<file path="src/rtl/xfire_fpu_bkm_ctrl_pkg.sv">
// Shared definitions for the BKM sequencer: opcode width, operand format codes, FSM state encoding.
`ifndef OPSIZE
`define OPSIZE 4
`endif

package xfire_fpu_bkm_ctrl_pkg;

  localparam int OP_W = `OPSIZE;

  localparam logic [1:0] FMT_SP   = 2'b00;
  localparam logic [1:0] FMT_DP   = 2'b01;
  localparam logic [1:0] FMT_XP   = 2'b10;
  localparam logic [1:0] FMT_RSVD = 2'b11;

  typedef enum logic [2:0] {
    ST_IDLE = 3'd0,
    ST_LOAD = 3'd1,
    ST_ITER = 3'd2,
    ST_NORM = 3'd3,
    ST_DONE = 3'd4
  } state_t;

endpackage

</file>
<file path="src/rtl/xfire_fpu_bkm_ctrl_iter_cnt.sv">
// BKM iteration index: clear, saturating increment, terminal-count flag at N-1.
module xfire_fpu_bkm_iter_cnt #(
  parameter int N     = 64,
  parameter int LOG2N = 6
) (
  input  logic             clk,
  input  logic             arst,
  input  logic             srst,
  input  logic             clr,
  input  logic             inc,
  output logic [LOG2N-1:0] cnt,
  output logic             tc
);

  localparam logic [LOG2N-1:0] LAST = LOG2N'(N - 1);

  assign tc = (cnt == LAST);

  always_ff @(posedge clk or posedge arst) begin
    if (arst)              cnt <= '0;
    else if (srst || clr)  cnt <= '0;
    else if (inc && !tc)   cnt <= cnt + LOG2N'(1);
  end

endmodule

</file>
<file path="src/rtl/xfire_fpu_bkm_ctrl.sv">
// BKM operation sequencer: load, N iteration steps, normalise, done/abort, with stall and exception handling.
// state | meaning
// IDLE  | waiting for start
// LOAD  | operands loaded into datapath (ld)
// ITER  | one BKM iteration per enabled cycle (step, iter)
// NORM  | normalise/round (norm)
// DONE  | completion pulse (done, abort on failure)
`ifndef OPSIZE
`define OPSIZE 4
`endif

module xfire_fpu_bkm_ctrl
  import xfire_fpu_bkm_ctrl_pkg::*;
#(
  parameter int N     = 64,
  parameter int LOG2N = 6
) (
  input  logic               clk,
  input  logic               arst,
  input  logic               srst,
  input  logic               enable,
  input  logic               start,
  input  logic [`OPSIZE-1:0] op,
  input  logic [1:0]         format,
  input  logic               dp_err,
  output logic               ld,
  output logic               step,
  output logic [LOG2N-1:0]   iter,
  output logic               norm,
  output logic [`OPSIZE-1:0] op_q,
  output logic [1:0]         fmt_q,
  output logic               busy,
  output logic               done,
  output logic               abort
);

  state_t             state, state_d;
  logic               ld_d, step_d, norm_d, done_d, abort_d, busy_d;
  logic [`OPSIZE-1:0] op_d;
  logic [1:0]         fmt_d;
  logic               cnt_clr, cnt_inc, cnt_tc;

  xfire_fpu_bkm_iter_cnt #(.N(N), .LOG2N(LOG2N)) u_iter_cnt (
    .clk  (clk),
    .arst (arst),
    .srst (srst),
    .clr  (cnt_clr),
    .inc  (cnt_inc),
    .cnt  (iter),
    .tc   (cnt_tc)
  );

  // Strobes are registered for the state being entered, so every output comes from a flop.
  always_comb begin
    state_d = state;
    ld_d    = 1'b0;
    step_d  = 1'b0;
    norm_d  = 1'b0;
    done_d  = 1'b0;
    abort_d = 1'b0;
    op_d    = op_q;
    fmt_d   = fmt_q;
    cnt_clr = 1'b0;
    cnt_inc = 1'b0;
    if (enable) begin
      case (state)
        ST_IDLE: if (start) begin
          state_d = ST_LOAD;
          op_d    = op;
          fmt_d   = format;
          ld_d    = (format != FMT_RSVD);
        end
        ST_LOAD: if (fmt_q == FMT_RSVD) begin
          state_d = ST_DONE;
          done_d  = 1'b1;
          abort_d = 1'b1;
        end else begin
          state_d = ST_ITER;
          step_d  = 1'b1;
        end
        ST_ITER: if (dp_err) begin
          state_d = ST_DONE;
          done_d  = 1'b1;
          abort_d = 1'b1;
          cnt_clr = 1'b1;
        end else if (cnt_tc) begin
          state_d = ST_NORM;
          norm_d  = 1'b1;
          cnt_clr = 1'b1;
        end else begin
          step_d  = 1'b1;
          cnt_inc = 1'b1;
        end
        ST_NORM: begin
          state_d = ST_DONE;
          done_d  = 1'b1;
        end
        ST_DONE: state_d = ST_IDLE;
        default: state_d = ST_IDLE;
      endcase
    end
    busy_d = (state_d != ST_IDLE);
  end

  always_ff @(posedge clk or posedge arst) begin
    if (arst) begin
      state <= ST_IDLE;
      op_q  <= '0;
      fmt_q <= '0;
      ld    <= 1'b0;
      step  <= 1'b0;
      norm  <= 1'b0;
      busy  <= 1'b0;
      done  <= 1'b0;
      abort <= 1'b0;
    end else if (srst) begin
      state <= ST_IDLE;
      op_q  <= '0;
      fmt_q <= '0;
      ld    <= 1'b0;
      step  <= 1'b0;
      norm  <= 1'b0;
      busy  <= 1'b0;
      done  <= 1'b0;
      abort <= 1'b0;
    end else begin
      state <= state_d;
      op_q  <= op_d;
      fmt_q <= fmt_d;
      ld    <= ld_d;
      step  <= step_d;
      norm  <= norm_d;
      busy  <= busy_d;
      done  <= done_d;
      abort <= abort_d;
    end
  end

endmodule

</file>
<file path="config.mk">
export PLATFORM = ihp-sg13g2
export DESIGN_NAME = xfire_fpu_bkm_ctrl
export DESIGN_NICKNAME = d
export VERILOG_FILES = /design/src/rtl/xfire_fpu_bkm_ctrl_pkg.sv /design/src/rtl/xfire_fpu_bkm_ctrl_iter_cnt.sv /design/src/rtl/xfire_fpu_bkm_ctrl.sv
export SDC_FILE = /design/constraint.sdc
export NUM_CORES = 1
export LEC_CHECK = 0
export ABC_CLOCK_PERIOD_IN_PS = 930
export BUFFER_PORTS_ARGS = -buffer_cell sg13g2_buf_4
export CAP_MARGIN = 20
export CORE_MARGIN = 20
export CORE_UTILIZATION = 46
export DETAILED_ROUTE_END_ITERATION = 16
export PLACE_DENSITY = 0.76
export SYNTH_ARGS = -nofsm -noshare
export SYNTH_HDL_FRONTEND = slang
export SYNTH_SLANG_ARGS = --single-unit
</file>
<file path="constraint.sdc">
create_clock -name clk -period 0.93 [get_ports clk]
set_input_delay 0.186 -clock clk [delete_from_list [all_inputs] [get_ports clk]]
set_output_delay 0.186 -clock clk [all_outputs]
set_load 0.02 [all_outputs]
</file>
# Word-level counts from Yosys, hierarchy flattened

Index checks and enable logic that the tools add are counted.

Add/subtract/negate cells: 1
Equality and inequality tests: 6
Reductions and logical operators: 10
Multiplexer cells: 46

Operators with widths:

| operator                                                         | count |
|---|---|
| 1-bit two-way mux                                                | 26 |
| 3-bit two-way mux                                                | 6 |
| 4-bit two-way mux                                                | 4 |
| 6-bit two-way mux                                                | 2 |
| 3-bit case mux with 4 select lines                               | 1 |
| 2-bit two-way mux                                                | 4 |
| 2-bit nonzero test                                               | 4 |
| 6-bit by 1-bit adder with 6-bit output (second input constant)   | 1 |
| 3-bit by 2-bit == test with 1-bit output (second input constant) | 2 |
| 6-bit == test (second input constant)                            | 1 |
| 1-bit case mux with 2 select lines                               | 2 |
| 3-bit by 1-bit == test with 1-bit output (second input constant) | 1 |
| 3-bit zero test                                                  | 1 |
| 1-bit case mux with 3 select lines                               | 1 |
| 3-bit AND reduction                                              | 1 |
| 3-bit nonzero test                                               | 1 |
| 2-bit == test (second input constant)                            | 1 |
| 2-bit != test (second input constant)                            | 1 |
| 1-bit logical AND                                                | 1 |
| 1-bit zero test                                                  | 1 |
| 1-bit logical OR                                                 | 1 |

Input bits: 12
Word-level logic and storage cells: 73
Register bits after elaboration: 21

# Longest topological paths before layout

Gate-level depths: netlist of run 1.

Word-level depth: 8
Gate-level depth with buffers: 5

# Hierarchy

Synthesis of run 1 repeated with hierarchy kept, for this count alone.

Cell total of the unflattened synthesis: 110
Area total of the unflattened synthesis: 1827.0 µm²

By module, submodules not included:

| module                 | instances | area each (µm²) | cells an instance | seq. area each (µm²) |
|---|---|---|---|---|
| xfire_fpu_bkm_ctrl     | 1         | 1277.2          | 77                | 734.8 |
| xfire_fpu_bkm_iter_cnt | 1         | 549.8           | 33                | 293.9 |

# Least setup slack after synthesis of run 1

Ideal clock, no wire load.

Kind: reg2reg
Start: reg u_iter_cnt.cnt[0]
End: reg u_iter_cnt.cnt[1]
Stages on the path, launching flop included: 5
Setup time: 0.123 ns
Slack: 0.036 ns
Clock period less this slack: 0.894 ns
Data arrival time: 0.772 ns
Cells stage by stage: dfrbpq_1 -> and3_1 -> nand4_1 -> nand2_1 -> o21ai_1

Longest elaborated chain between the ends: 7
Elaborated cells on any way between the ends: 16

Ends and longest elaborated chain:

| element                                                 | RTL line                                                             | source |
|---|---|---|
| start: declaration                                      | xfire_fpu_bkm_ctrl_iter_cnt.sv:11                                    | `output logic [LOG2N-1:0] cnt,` |
| start signal: assignment                                | xfire_fpu_bkm_ctrl_iter_cnt.sv:22                                    | `else if (inc && !tc) cnt <= cnt + LOG2N'(1);` |
| 6-bit == test                                           | xfire_fpu_bkm_ctrl_iter_cnt.sv:17                                    | `assign tc = (cnt == LAST);` |
| 1-bit two-way mux                                       | xfire_fpu_bkm_ctrl.sv:86                                             | `end else if (cnt_tc) begin` |
| 1-bit two-way mux                                       | xfire_fpu_bkm_ctrl.sv:81                                             | `ST_ITER: if (dp_err) begin` |
| 1-bit two-way mux                                       | xfire_fpu_bkm_ctrl.sv:66                                             | `case (state)` |
| 1-bit two-way mux                                       | xfire_fpu_bkm_ctrl.sv:65                                             | `if (enable) begin` |
| 1-bit logical OR or 1-bit logical AND (tied branches)   | xfire_fpu_bkm_ctrl_iter_cnt.sv:21, xfire_fpu_bkm_ctrl_iter_cnt.sv:22 |  |
| 6-bit two-way mux or 2-bit nonzero test (tied branches) | n/a                                                                  |  |

Several ways; a longest one is shown, not always the timed one. The select of a mux whose other input is x is not followed.
A chain may end at the register's enable or synchronous reset.

# Worst setup path after layout of run 1

Start: reg state[1]
End: reg step

Longest elaborated chain between the ends: 4
Elaborated cells on any way between the ends: 5

Ends and longest elaborated chain:

| element                                                                                              | RTL line                  | source |
|---|---|---|
| start: declaration                                                                                   | xfire_fpu_bkm_ctrl.sv:37  | `state_t state, state_d;` |
| start signal: assignment                                                                             | xfire_fpu_bkm_ctrl.sv:127 | `state <= state_d;` |
| 3-bit by 2-bit == test with 1-bit output or 3-bit by 1-bit == test with 1-bit output (tied branches) | xfire_fpu_bkm_ctrl.sv:66  |  |
| 1-bit case mux with 2 select lines *                                                                 | xfire_fpu_bkm_ctrl.sv:66  |  |
| 1-bit two-way mux *                                                                                  | xfire_fpu_bkm_ctrl.sv:65  |  |
| 1-bit two-way mux *                                                                                  | xfire_fpu_bkm_ctrl.sv:116 | `end else if (srst) begin` |
| end signal: assignment                                                                               | xfire_fpu_bkm_ctrl.sv:131 | `step <= step_d;` |
| end: declaration                                                                                     | xfire_fpu_bkm_ctrl.sv:27  | `output logic step,` |

Mark *: on every way between the ends. The rest lies on a longest branch, timed or not.

==> results of run 1 <==
## flip-flops by register name, summed over array words and instances (netlist names)
name	cells
abort	1
busy	1
done	1
fmt_q	2
ld	1
norm	1
op_q	4
state	3
step	1
u_iter_cnt.cnt	6
## metrics by stage
| stage | util | TNS (ns) | setup WS [ns] | hold slack, ns | cells |
|---|---|---|---|---|---|
| 6_report | 0.6839 | 0 | 0.02198 | 0.1411 | 161 |
| 5_1_grt | 0.6839 | -0.06438 | -0.02057 | 0.1178 | 161 |
| 4_1_cts | 0.6745 | 0 | 0.005003 | 0.1328 | 158 |
| 3_5_place_dp | 0.6505 | -0.4562 | -0.06204 | 0.2909 | 147 |
| 3_3_place_gp | 0.6505 | -0.2041 | -0.05189 | 0.2910 | 147 |
| 2_1_floorplan | - | 0 | 0.03559 | 0.2387 | 108 |
## metal layers
layer   routed length [µm]  GRT usage  vias up
Metal5                  12          0        -
Metal4                 128   0.003244        2
Metal3                1398    0.06962       18
Metal2                2105     0.1432      406
Metal1                   -          -      484
## cells in the mapped netlist
master	instances
nand2_1	15
buf_2	1
nor4_1	1
or2_1	2
nor2_1	9
o21ai_1	17
dfrbpq_1	21
and3_1	1
or4_1	1
nand2b_1	3
and4_1	1
nor2b_2	2
nand3_1	4
a21o_1	1
and4_2	1
nor3_1	1
inv_1	13
nand4_1	1
a21oi_2	1
a21oi_1	9
a22oi_1	2
nor2b_1	1
## power breakdown
group,internal [W],switching (W)
Combinational,0.0000683,0.0000775
Clock,0.000117,0.000195
Sequential,0.00124,0.00000969
## cells by family (layout without fill, tap and decap cells)
family	count (synthesis)	count (layout)
AO/OA/AOI/OAI	30	30
buffers and inverters	14	67
flip-flops	21	21
AND/OR/NAND/NOR	43	43
## final cells by class
type / count / area [µm²] / area share
inverter: 13 / 70.76 / 0.02970
multi-input combinational: 73 / 669.5 / 0.2810
clock buffer: 5 / 45.36 / 0.01904
timing repair buffer: 46 / 547.9 / 0.2300
sequential: 21 / 1032 / 0.4334
clock inverter: 3 / 16.33 / 0.006855
## cell usage in the layout (no fill, tap or decap), types with 3 or more instances in the layout
master	n
buf_1	15
buf_4	29
nand3_1	4
inv_1	16
nand2b_1	3
a21oi_1	9
nand2_1	14
o21ai_1	17
dfrbpq_1	19
nor2_1	9
buf_2	7
## critical path, stage by stage (launching register included)
cell	delay, ns
dfrbpq_2	0.22
nor2b_2	0.12
and4_2	0.24
nand2_1	0.10
a21oi_1	0.10
## worst paths after layout
check	end	slack, ns	depth (start not counted)
max	step$_DFF_PP0_	0.02	4
min	busy$_DFF_PP0_	0.14	2
max reg2reg	step$_DFF_PP0_	0.02	4
min reg2reg	op_q[2]$_DFFE_PP0P_	0.31	2
max in group asynchronous	state[0]$_DFF_PP0_	0.39	3
min in group asynchronous	op_q[0]$_DFFE_PP0P_	0.28	2
## timing repair
item | in CTS | in global routing
endpoints found under the setup margin | 3 | 16
resized for setup | 0 | 5
setup buffers | 3 | 3
pin swaps | 0 | 5
==> run summary, run 1 <==
Starting Density: 0.5089
Worst EP arrival: 0.97 ns
CTS Sinks: 21
Drt total wl: 3.644 mm
Die span in y: 102.1 µm
Post-DP HPWL: 2.879 mm
DR iter-0 viols: 95
Simple-Gate Fraction of Synth Area: 0.2139
Well Taps: 0
Pins over their slew limit: 0
Crit. End Element: flip-flop
Post-route ant nets: 0
First-pass GRT wire length: 5.709 mm
Portion of netlist area occupied by mux cells: 0
Initial antenna violation count: 0
Dpl cell area: 2266 µm²
Grt ovf: 0
Share of the synthesized area in the top cell type: 0.5804
Power Total: 0.001710 W
Vias per Instance: 5.652
Net Count, Synth: 120
Layout fillers: 187
Main combinational cell family by area after synthesis: simple AND/OR/NAND/NOR gates
Area growth syn-to-layout: 34.39%
Area fraction in compound gates after synthesis: 0.1607
CTS root buf: buf_2
P_leak: 81.23 nW
Mapped Area: 1773 µm²
Status: completed
Placer Congestion: 0.5069
Synth area leader: dfrbpq_1
Yosys cell types: 22
Core area: 3484 µm²
Critical Path Source Type: flip-flop
Critical Path Source: state[1]$_DFF_PP0_
Fmax: 1101 MHz
Clk slew on worst S/H paths: 0.07 ns
Syn Area/Cell: 16.41 µm²
Max-fanout violation count: 0
Pwr Density: 717.9 nW/µm²
Vias in the first global route: 897
Number of I/O pins: 30
Chip width: 102.1 µm
Final setup vio count: 0
I/O Buffers: 29
Crit Reg-Reg Startpoint: state[1]$_DFF_PP0_
Yosys warning total: 1
Clock Tree Buf Depth: 2
Worst vdd ir: 5050 µV
# H-tree levels: 2
GRT Util Overall: 0.05145
Minimum clock period: 0.9080 ns
CTS tree: built
Fin area: 2382 µm²
Post-synthesis xor/xnor area fraction: 0
Hold Buf Count CTS: 0
Worst EP required: 0.99 ns
CP max FO: 5
Largest net degree at the start of global routing: 9
RSZ-0062 raised after global routing: yes
Remaining DRCs: 0
Drt first pass iters: 4
Sequential share of the synthesized area: 0.5804
Slew HR: 0.9258
Final Hold Viols: 0
Syn Inst Count: 108
TritonCTS Buffers: 5
Synth area leaders: dfrbpq_1 58%, o21ai_1 8.7%, nand2_1 6.1%, a21oi_1 4.6%, inv_1 4.0%
Ratio of cells with drive above 1 in the final layout: 0.2795
Via count: 910
Worst-margin pin slew: 0.1861 ns
Fin Clk Skew: 0.009896 ns
Max-cap viol count: 0
Critical path class: reg2reg
Antenna Diode Count: 0
Tcrit/Tclk final: 0.9764
Tightest Hold Check Type: in2reg
Seq cells post-synth: 21
HP Start: srst
Clock Latency Late Sink: 0.20 ns
Die area: 10420 µm²
Nets@finish: 172
WL/cell: 22.63 µm
Row cnt: 15
Power figures use the tool's default switching activity.
==> run 2, diff against run 1 <==
--- a/config.mk
+++ b/config.mk
@@ -5,11 +5,12 @@
 export SDC_FILE = /design/constraint.sdc
 export NUM_CORES = 1
 export LEC_CHECK = 0
+export ABC_AREA = 1
 export ABC_CLOCK_PERIOD_IN_PS = 930
 export BUFFER_PORTS_ARGS = -buffer_cell sg13g2_buf_4
 export CAP_MARGIN = 20
 export CORE_MARGIN = 20
-export CORE_UTILIZATION = 46
+export CORE_UTILIZATION = 47
 export DETAILED_ROUTE_END_ITERATION = 16
 export PLACE_DENSITY = 0.76
 export SYNTH_ARGS = -nofsm -noshare
==> run summary, run 2 <==
First-pass GRT wire length: 5.436 mm (-4.8%)
Core area: 3511 µm² (+0.78%)
Number of I/O pins: 30 (unchanged)
Most common cell after layout, fill and taps aside: buf_4
Routed wl Metal4: 75 µm (-41%)
DP Worst Slack: 0.02493 ns (+0.08696 ns)
Slew HR: 0.9157 (-0.01012)
Yosys cell types: 17 (-23%)
Antenna Diode Count: 0 (unchanged)
Largest net degree at the start of global routing: 9 (unchanged)
Tcrit/Tclk final: 0.9433 (-0.03311)
Seq cells post-synth: 21 (unchanged)
Minimum clock period: 0.8772 ns (-0.03079 ns)
Via count: 874 (-4.0%)
Tightest Hold Check Type: in2reg
Pins over their slew limit: 0 (unchanged)
CP max FO: 4 (-1)
WL/cell: 20.96 µm (-7.4%)
P_leak: 84.63 nW (+4.2%)
Post-layout util: 0.6925 (+0.008652)
Worst-margin pin slew: 0.2114 ns (+0.02538 ns)
I/O Buffers: 29 (unchanged)
Ratio of cells with drive above 1 in the final layout: 0.3926 (+0.1131)
Chip width: 102.5 µm (+0.45%)
Vias in the first global route: 891 (-0.67%)
HP Start: format[0]
Post-route ant nets: 0 (unchanged)
GRT Util Overall: 0.04745 (-0.004001)
Worst EP required: 1.01 ns (+0.02 ns)
Synth area leaders: dfrbpq_1 56%, nand2_1 9.5%, nand3_1 4.9%, inv_1 4.7%, nor2_1 3.9%
Worst Hold Depth: 2 (unchanged)
Placer Congestion: 0.5313 (+4.8%)
# H-tree levels: 2 (unchanged)
Post-DP HPWL: 2.791 mm (-3.1%)
Max reg flops: 6 (unchanged)
Fin Clk Skew: 0.009128 ns (-0.0007683 ns)
Area growth syn-to-layout: 32.28%
Commonest cells in the netlist: 24 x nand2_1, 21 x dfrbpq_1, 16 x inv_1
Sequential share of the synthesized area: 0.5597 (-0.02064)
CTS Sinks: 21 (unchanged)
Regs by FF count: u_iter_cnt.cnt (6), op_q (4), state (3)
Critical Path Source Type: flip-flop
Max-fanout violation count: 0 (unchanged)
Vias per Instance: 5.362 (-5.1%)
Clk slew on worst S/H paths: 0.07 ns (about the same)
Clock Tree Buf Depth: 2 (unchanged)
Most frequent cell after synthesis: nand2_1
Layout fillers: 174 (-7.0%)
Critical path class: reg2reg
Top FF cell, synth: dfrbpq_1
Die span in y: 102.5 µm (+0.45%)
Final worst slack: 0.05277 ns (+0.03079 ns)
Final setup vio count: 0 (unchanged)
Worst EP arrival: 0.95 ns (-0.02 ns)
Metal3 Routed Length: 1.547 mm (+11%)
Status: completed
Max-cap viol count: 0 (unchanged)
Pwr Density: 781.9 nW/µm² (+8.9%)
Die area: 10510 µm² (+0.90%)
DR iter-0 viols: 60 (-37%)
Most frequent cells in the layout: 29 x buf_4, 24 x nand2_1, 19 x inv_1, 17 x dfrbpq_1, 10 x nand3_1
Crit. End Element: flip-flop
Row cnt: 15 (unchanged)
RSZ-0062 raised after global routing: yes
Fmax: 1140 MHz (+3.5%)
CTS root buf: buf_2
Yosys warning total: 1 (unchanged)
Synth area leader: dfrbpq_1
Nets@finish: 174 (+1.2%)
Initial antenna violation count: 0 (unchanged)
Drt total wl: 3.417 mm (-6.2%)
TritonCTS Buffers: 5 (unchanged)
R2R Path End: busy$_DFF_PP0_
Crit Reg-Reg Startpoint: state[0]$_DFF_PP0_
Hold endpoint: ld$_DFF_PP0_
Clock Latency Late Sink: 0.20 ns (about the same)
Syn Area/Cell: 15.45 µm² (-5.9%)
Power Total: 0.001901 W (+11%)
Reg with most FFs: u_iter_cnt.cnt
Reg2Reg Setup Slack: 0.05 ns (+0.03 ns)
WL Metal2: 1.794 mm (-15%)
Net Count, Synth: 131 (+9.2%)
R2R depth: 8 (+4)
Worst vdd ir: 7313 µV (+45%)
CTS tree: built
Syn Inst Count: 119 (+10%)
Mapped Area: 1838 µm² (+3.7%)
Remaining DRCs: 0 (unchanged)
Starting Density: 0.5235 (+0.01466)
Final Hold Viols: 0 (unchanged)
Share of the synthesized area in the top cell type: 0.5597 (-0.02064)
Grt ovf: 0 (unchanged)
Drt first pass iters: 4 (unchanged)
Well Taps: 0 (unchanged)
-- run 2: cell count changes after synthesis, sizes merged, moves of 2 or more --
cell,change
nand2,+12
inv,+9
o21ai,-9
nand3,+6
nor2,+6
a21oi,-5
nor3,+4
nand2b,-3
and4,-2
or2,-2
-- run 2: how the worst max path moves through the flow --
| stage | end | startpoint | cells after the start |
|---|---|---|---|
| floorplan | u_iter_cnt.cnt[0]$_DFFE_PP0P_ | u_iter_cnt.cnt[0]$_DFFE_PP0P_ | 7 |
| global placement | u_iter_cnt.cnt[1]$_DFFE_PP0P_ | state[2]$_DFF_PP0_ | 6 |
| detailed placement | u_iter_cnt.cnt[2]$_DFFE_PP0P_ | state[2]$_DFF_PP0_ | 6 |
| CTS | u_iter_cnt.cnt[2]$_DFFE_PP0P_ | state[2]$_DFF_PP0_ | 6 |
| global route | busy$_DFF_PP0_ | state[0]$_DFF_PP0_ | 8 |
| finish | busy$_DFF_PP0_ | state[0]$_DFF_PP0_ | 8 |
-- run 2: cell families after synthesis --
logic type      Yosys count  share of synthesized area
compound gates           14                    0.07007
xor+xnor                  1                   0.007897
flops                    21                     0.5597
buf+inv                  22                    0.07305
simple gates             61                     0.2892
-- run 2: report_power, final --
group	switching [W]	internal (W)
sequential	0.0000285	0.00130
clock	0.000187	0.000117
combinational	0.000143	0.000130
total	0.000358	0.00154
-- run 2: metal layers --
metal   share of wire  vias to the layer above  track usage
Metal1              -                      473            -
Metal2           0.53                      383       0.1161
Metal3           0.45                       18      0.07832
Metal4          0.022                        0            0
Metal5              0                        -            0
-- run 2: metrics by stage --
stage               cell area [µm²]  std cells  hold slack [ns]  setup TNS, ns
finish                         2431        163           0.1282              0
detailed placement             2328        153           0.2866              0
global placement               2328        153           0.2824              0
global route                   2431        163           0.1166       -0.03437
CTS                            2390        161           0.1300              0
floorplan                      1838        119           0.2589              0
-- run 2: critical path: stages (launching register included) --
cell and delay [ns]:
dfrbpq_2 0.22, inv_2 0.06, nor3_2 0.15, nand2_1 0.07, nand2_1 0.04, nand2_1 0.06, nand2_1 0.06, nor2b_1 0.05
nand2_1 0.04
-- run 2: what timing repair did --
action                     in CTS  in global routing
setup buffers                   0                  2
hold buffers                    0                  0
setup endpoints to repair       0                 14
resized for setup               0                 10
-- run 2: layout make-up --
cell class	count	area (µm²)	area share
Multi-Input combinational cell	76	689.5	0.2836
Clock buffer	5	45.36	0.01866
Sequential cell	21	1036	0.4261
Timing Repair Buffer	36	509.8	0.2097
Inverter	22	134.3	0.05522
Clock inverter	3	16.33	0.006716
==> run 3, diff against run 2 <==
--- a/config.mk
+++ b/config.mk
@@ -12,6 +12,7 @@
 export CORE_MARGIN = 20
 export CORE_UTILIZATION = 47
 export DETAILED_ROUTE_END_ITERATION = 16
+export MAX_ROUTING_LAYER = Metal4
 export PLACE_DENSITY = 0.76
 export SYNTH_ARGS = -nofsm -noshare
 export SYNTH_HDL_FRONTEND = slang
==> run summary, run 3 (synthesis results as in run 2) <==
R2R depth: 8 (unchanged)
Power Total: 0.001900 W (about the same)
Critical path class: reg2reg
Crit path largest cell delay: 0.21 ns (about the same)
Via count: 879 (+0.57%)
Clock Tree Buf Depth: 2 (unchanged)
P_leak: 84.64 nW (about the same)
CTS Sinks: 21 (unchanged)
Grt ovf: 0 (unchanged)
Fmax: 1154 MHz (+1.2%)
Antenna Diode Count: 0 (unchanged)
Final worst slack: 0.06317 ns (+0.01041 ns)
Metal4 GRT Util: 0 (unchanged)
Metal3 usage: 0.07832 (unchanged)
Hold Buf Count CTS: 0 (unchanged)
Crit. End Element: flip-flop
Status: completed
Minimum clock period: 0.8668 ns (-0.01041 ns)
Most frequent cells in the layout: 29 x buf_4, 24 x nand2_1, 19 x inv_1, 17 x dfrbpq_1, 10 x nand3_1
Critical Path Source Type: flip-flop
Worst-margin pin slew: 0.2146 ns (+0.003160 ns)
Worst EP arrival: 0.95 ns (about the same)
I/O Buffers: 29 (unchanged)
Remaining DRCs: 0 (unchanged)
Worst vdd ir: 7345 µV (+0.43%)
Reg with most FFs: u_iter_cnt.cnt
Placer Congestion: 0.6606 (+24%)
Die span in y: 102.5 µm (unchanged)
CP bufs+invs: 1 (unchanged)
Core area: 3511 µm² (unchanged)
Drt total wl: 3.403 mm (-0.41%)
NetSw: 0.0003567 W (-0.41%)
Final cell count without fillers: 163 (unchanged)
CP delay by family, top: simple AND/OR/NAND/NOR gates
Nets@finish: 174 (unchanged)
Drt first pass iters: 4 (unchanged)
Worst Hold Depth: 2 (unchanged)
Tightest Hold Check Type: in2reg
Reg2Reg Setup Slack: 0.06 ns (about the same)
Starting Density: 0.5235 (unchanged)
Regs by FF count: u_iter_cnt.cnt (6), op_q (4), state (3)
Vias in the first global route: 897 (+0.67%)
Design internal power: 0.001543 W (about the same)
Well Taps: 0 (unchanged)
R2R Path End: busy$_DFF_PP0_
Hold endpoint: ld$_DFF_PP0_
Global route hottest layer: Metal2
Largest net degree at the start of global routing: 9 (unchanged)
Row cnt: 15 (unchanged)
Final Hold Viols: 0 (unchanged)
Power share of the clock group: 0.160 (about the same)
Vias per Instance: 5.393 (+0.57%)
Pins over their slew limit: 0 (unchanged)
# H-tree levels: 2 (unchanged)
Max reg flops: 6 (unchanged)
TritonCTS Buffers: 5 (unchanged)
Slowest cell on the critical path: dfrbpq_2
Sequential share of power: 0.697 (about the same)
Chip width: 102.5 µm (unchanged)
Tcrit/Tclk final: 0.9321 (-0.01119)
Crit Reg-Reg Startpoint: state[1]$_DFF_PP0_
Clk slew on worst S/H paths: 0.06 ns (about the same)
Max-cap viol count: 0 (unchanged)
DR iter-0 viols: 74 (+23%)
CP max FO: 4 (unchanged)
CTS tree: built
Initial antenna violation count: 0 (unchanged)
Power share of the combinational group: 0.143 (about the same)
Placed cell count: 153 (unchanged)
Clock Latency Late Sink: 0.20 ns (about the same)
Metal2 usage: 0.1171 (+0.0009145)
Post-route ant nets: 0 (unchanged)
Worst EP required: 1.01 ns (about the same)
Number of I/O pins: 30 (unchanged)
Area growth syn-to-layout: 32.28% (unchanged)
RSZ-0062 raised after global routing: yes
DP Worst Slack: 0.02493 ns (unchanged)
First-pass GRT wire length: 5.464 mm (+0.52%)
Ratio of cells with drive above 1 in the final layout: 0.3865 (-0.006135)
CTS root buf: buf_2
Slew HR: 0.9144 (-0.001261)
HP Start: format[0]
Fin Clk Skew: 0.008098 ns (-0.001030 ns)
Most common cell on crit path: nand2_1
Switching Fraction: 0.1878 (-0.0006117)
Die area: 10510 µm² (unchanged)
WL/cell: 20.88 µm (-0.41%)
CP Cell Sequence: buf_2, nor3_2, nand2_1, nand2_1, nand2_1, nand2_1, nor2b_1, nand2_1
Max-fanout violation count: 0 (unchanged)
Most common cell after layout, fill and taps aside: buf_4
Pwr Density: 781.3 nW/µm² (about the same)
Post-DP HPWL: 2.791 mm (unchanged)
GRT Util Overall: 0.06646 (+0.01901)
Final setup vio count: 0 (unchanged)
[run 3: cell count changes in the layout (fill, tap and decap cells not counted)]
cell / previous run / this run
nor2_2: 8 / 7
inv_2: 5 / 4
nor2_1: 7 / 8
inv_4: 1 / 2
[run 3: repair_timing]
item,CTS,global route
gates resized for setup,0,10
endpoints found under the setup margin,0,14
setup buffers,0,2
[run 3: power by group through the flow]
stage               registers (W)  clock network (W)  logic (W)
floorplan                 0.00138                  0  0.0000902
global placement          0.00134                  0   0.000263
detailed placement        0.00134                  0   0.000269
CTS                       0.00132           0.000313   0.000270
global route              0.00133           0.000345   0.000298
finish                    0.00132           0.000303   0.000272
[run 3: area by class of cell]
class | count | area, µm²
multi-input combinational | 76 | 685.8
inverter | 22 | 137.9
sequential | 21 | 1036
clock inverter | 3 | 16.33
timing repair buffer | 36 | 509.8
clock buffer | 5 | 45.36
fill | 173 | 1080
[run 3: worst reg2reg max path, stage by stage (launching register included)]
cell and delay [ns]:
dfrbpq_2 0.21, buf_2 0.10, nor3_2 0.12, nand2_1 0.07, nand2_1 0.04, nand2_1 0.06
nand2_1 0.06, nor2b_1 0.05, nand2_1 0.04
[run 3: through the flow]
step / hold WS, ns / area, µm² / setup TNS, ns / utilization
CTS: 0.1300 / 2390 / 0 / 0.6806
floorplan: 0.2589 / 1838 / 0 / -
detailed placement: 0.2866 / 2328 / 0 / 0.6630
global placement: 0.2824 / 2328 / 0 / 0.6630
finish: 0.1272 / 2431 / 0 / 0.6925
global route: 0.1143 / 2431 / -0.02243 / 0.6925
[run 3: routing by layer]
| layer | routed length [µm] | up-vias |
|---|---|---|
| Metal5 | 0 | - |
| Metal4 | 148 | 0 |
| Metal3 | 1553 | 28 |
| Metal2 | 1701 | 377 |
| Metal1 | - | 474 |
[run 3: worst max-delay path by stage]
| stage | start | endpoint | slack [ns] | cells after the start |
|---|---|---|---|---|
| after floorplan | u_iter_cnt.cnt[0]$_DFFE_PP0P_ | u_iter_cnt.cnt[0]$_DFFE_PP0P_ | 0.11 | 7 |
| after CTS | state[2]$_DFF_PP0_ | u_iter_cnt.cnt[2]$_DFFE_PP0P_ | 0.003 | 6 |
| after global routing | state[0]$_DFF_PP0_ | busy$_DFF_PP0_ | -0.02 | 8 |
| after detailed placement | state[2]$_DFF_PP0_ | u_iter_cnt.cnt[2]$_DFFE_PP0P_ | 0.02 | 6 |
| after global placement | state[2]$_DFF_PP0_ | u_iter_cnt.cnt[1]$_DFFE_PP0P_ | 0.04 | 6 |
| final | state[1]$_DFF_PP0_ | busy$_DFF_PP0_ | 0.06 | 8 |
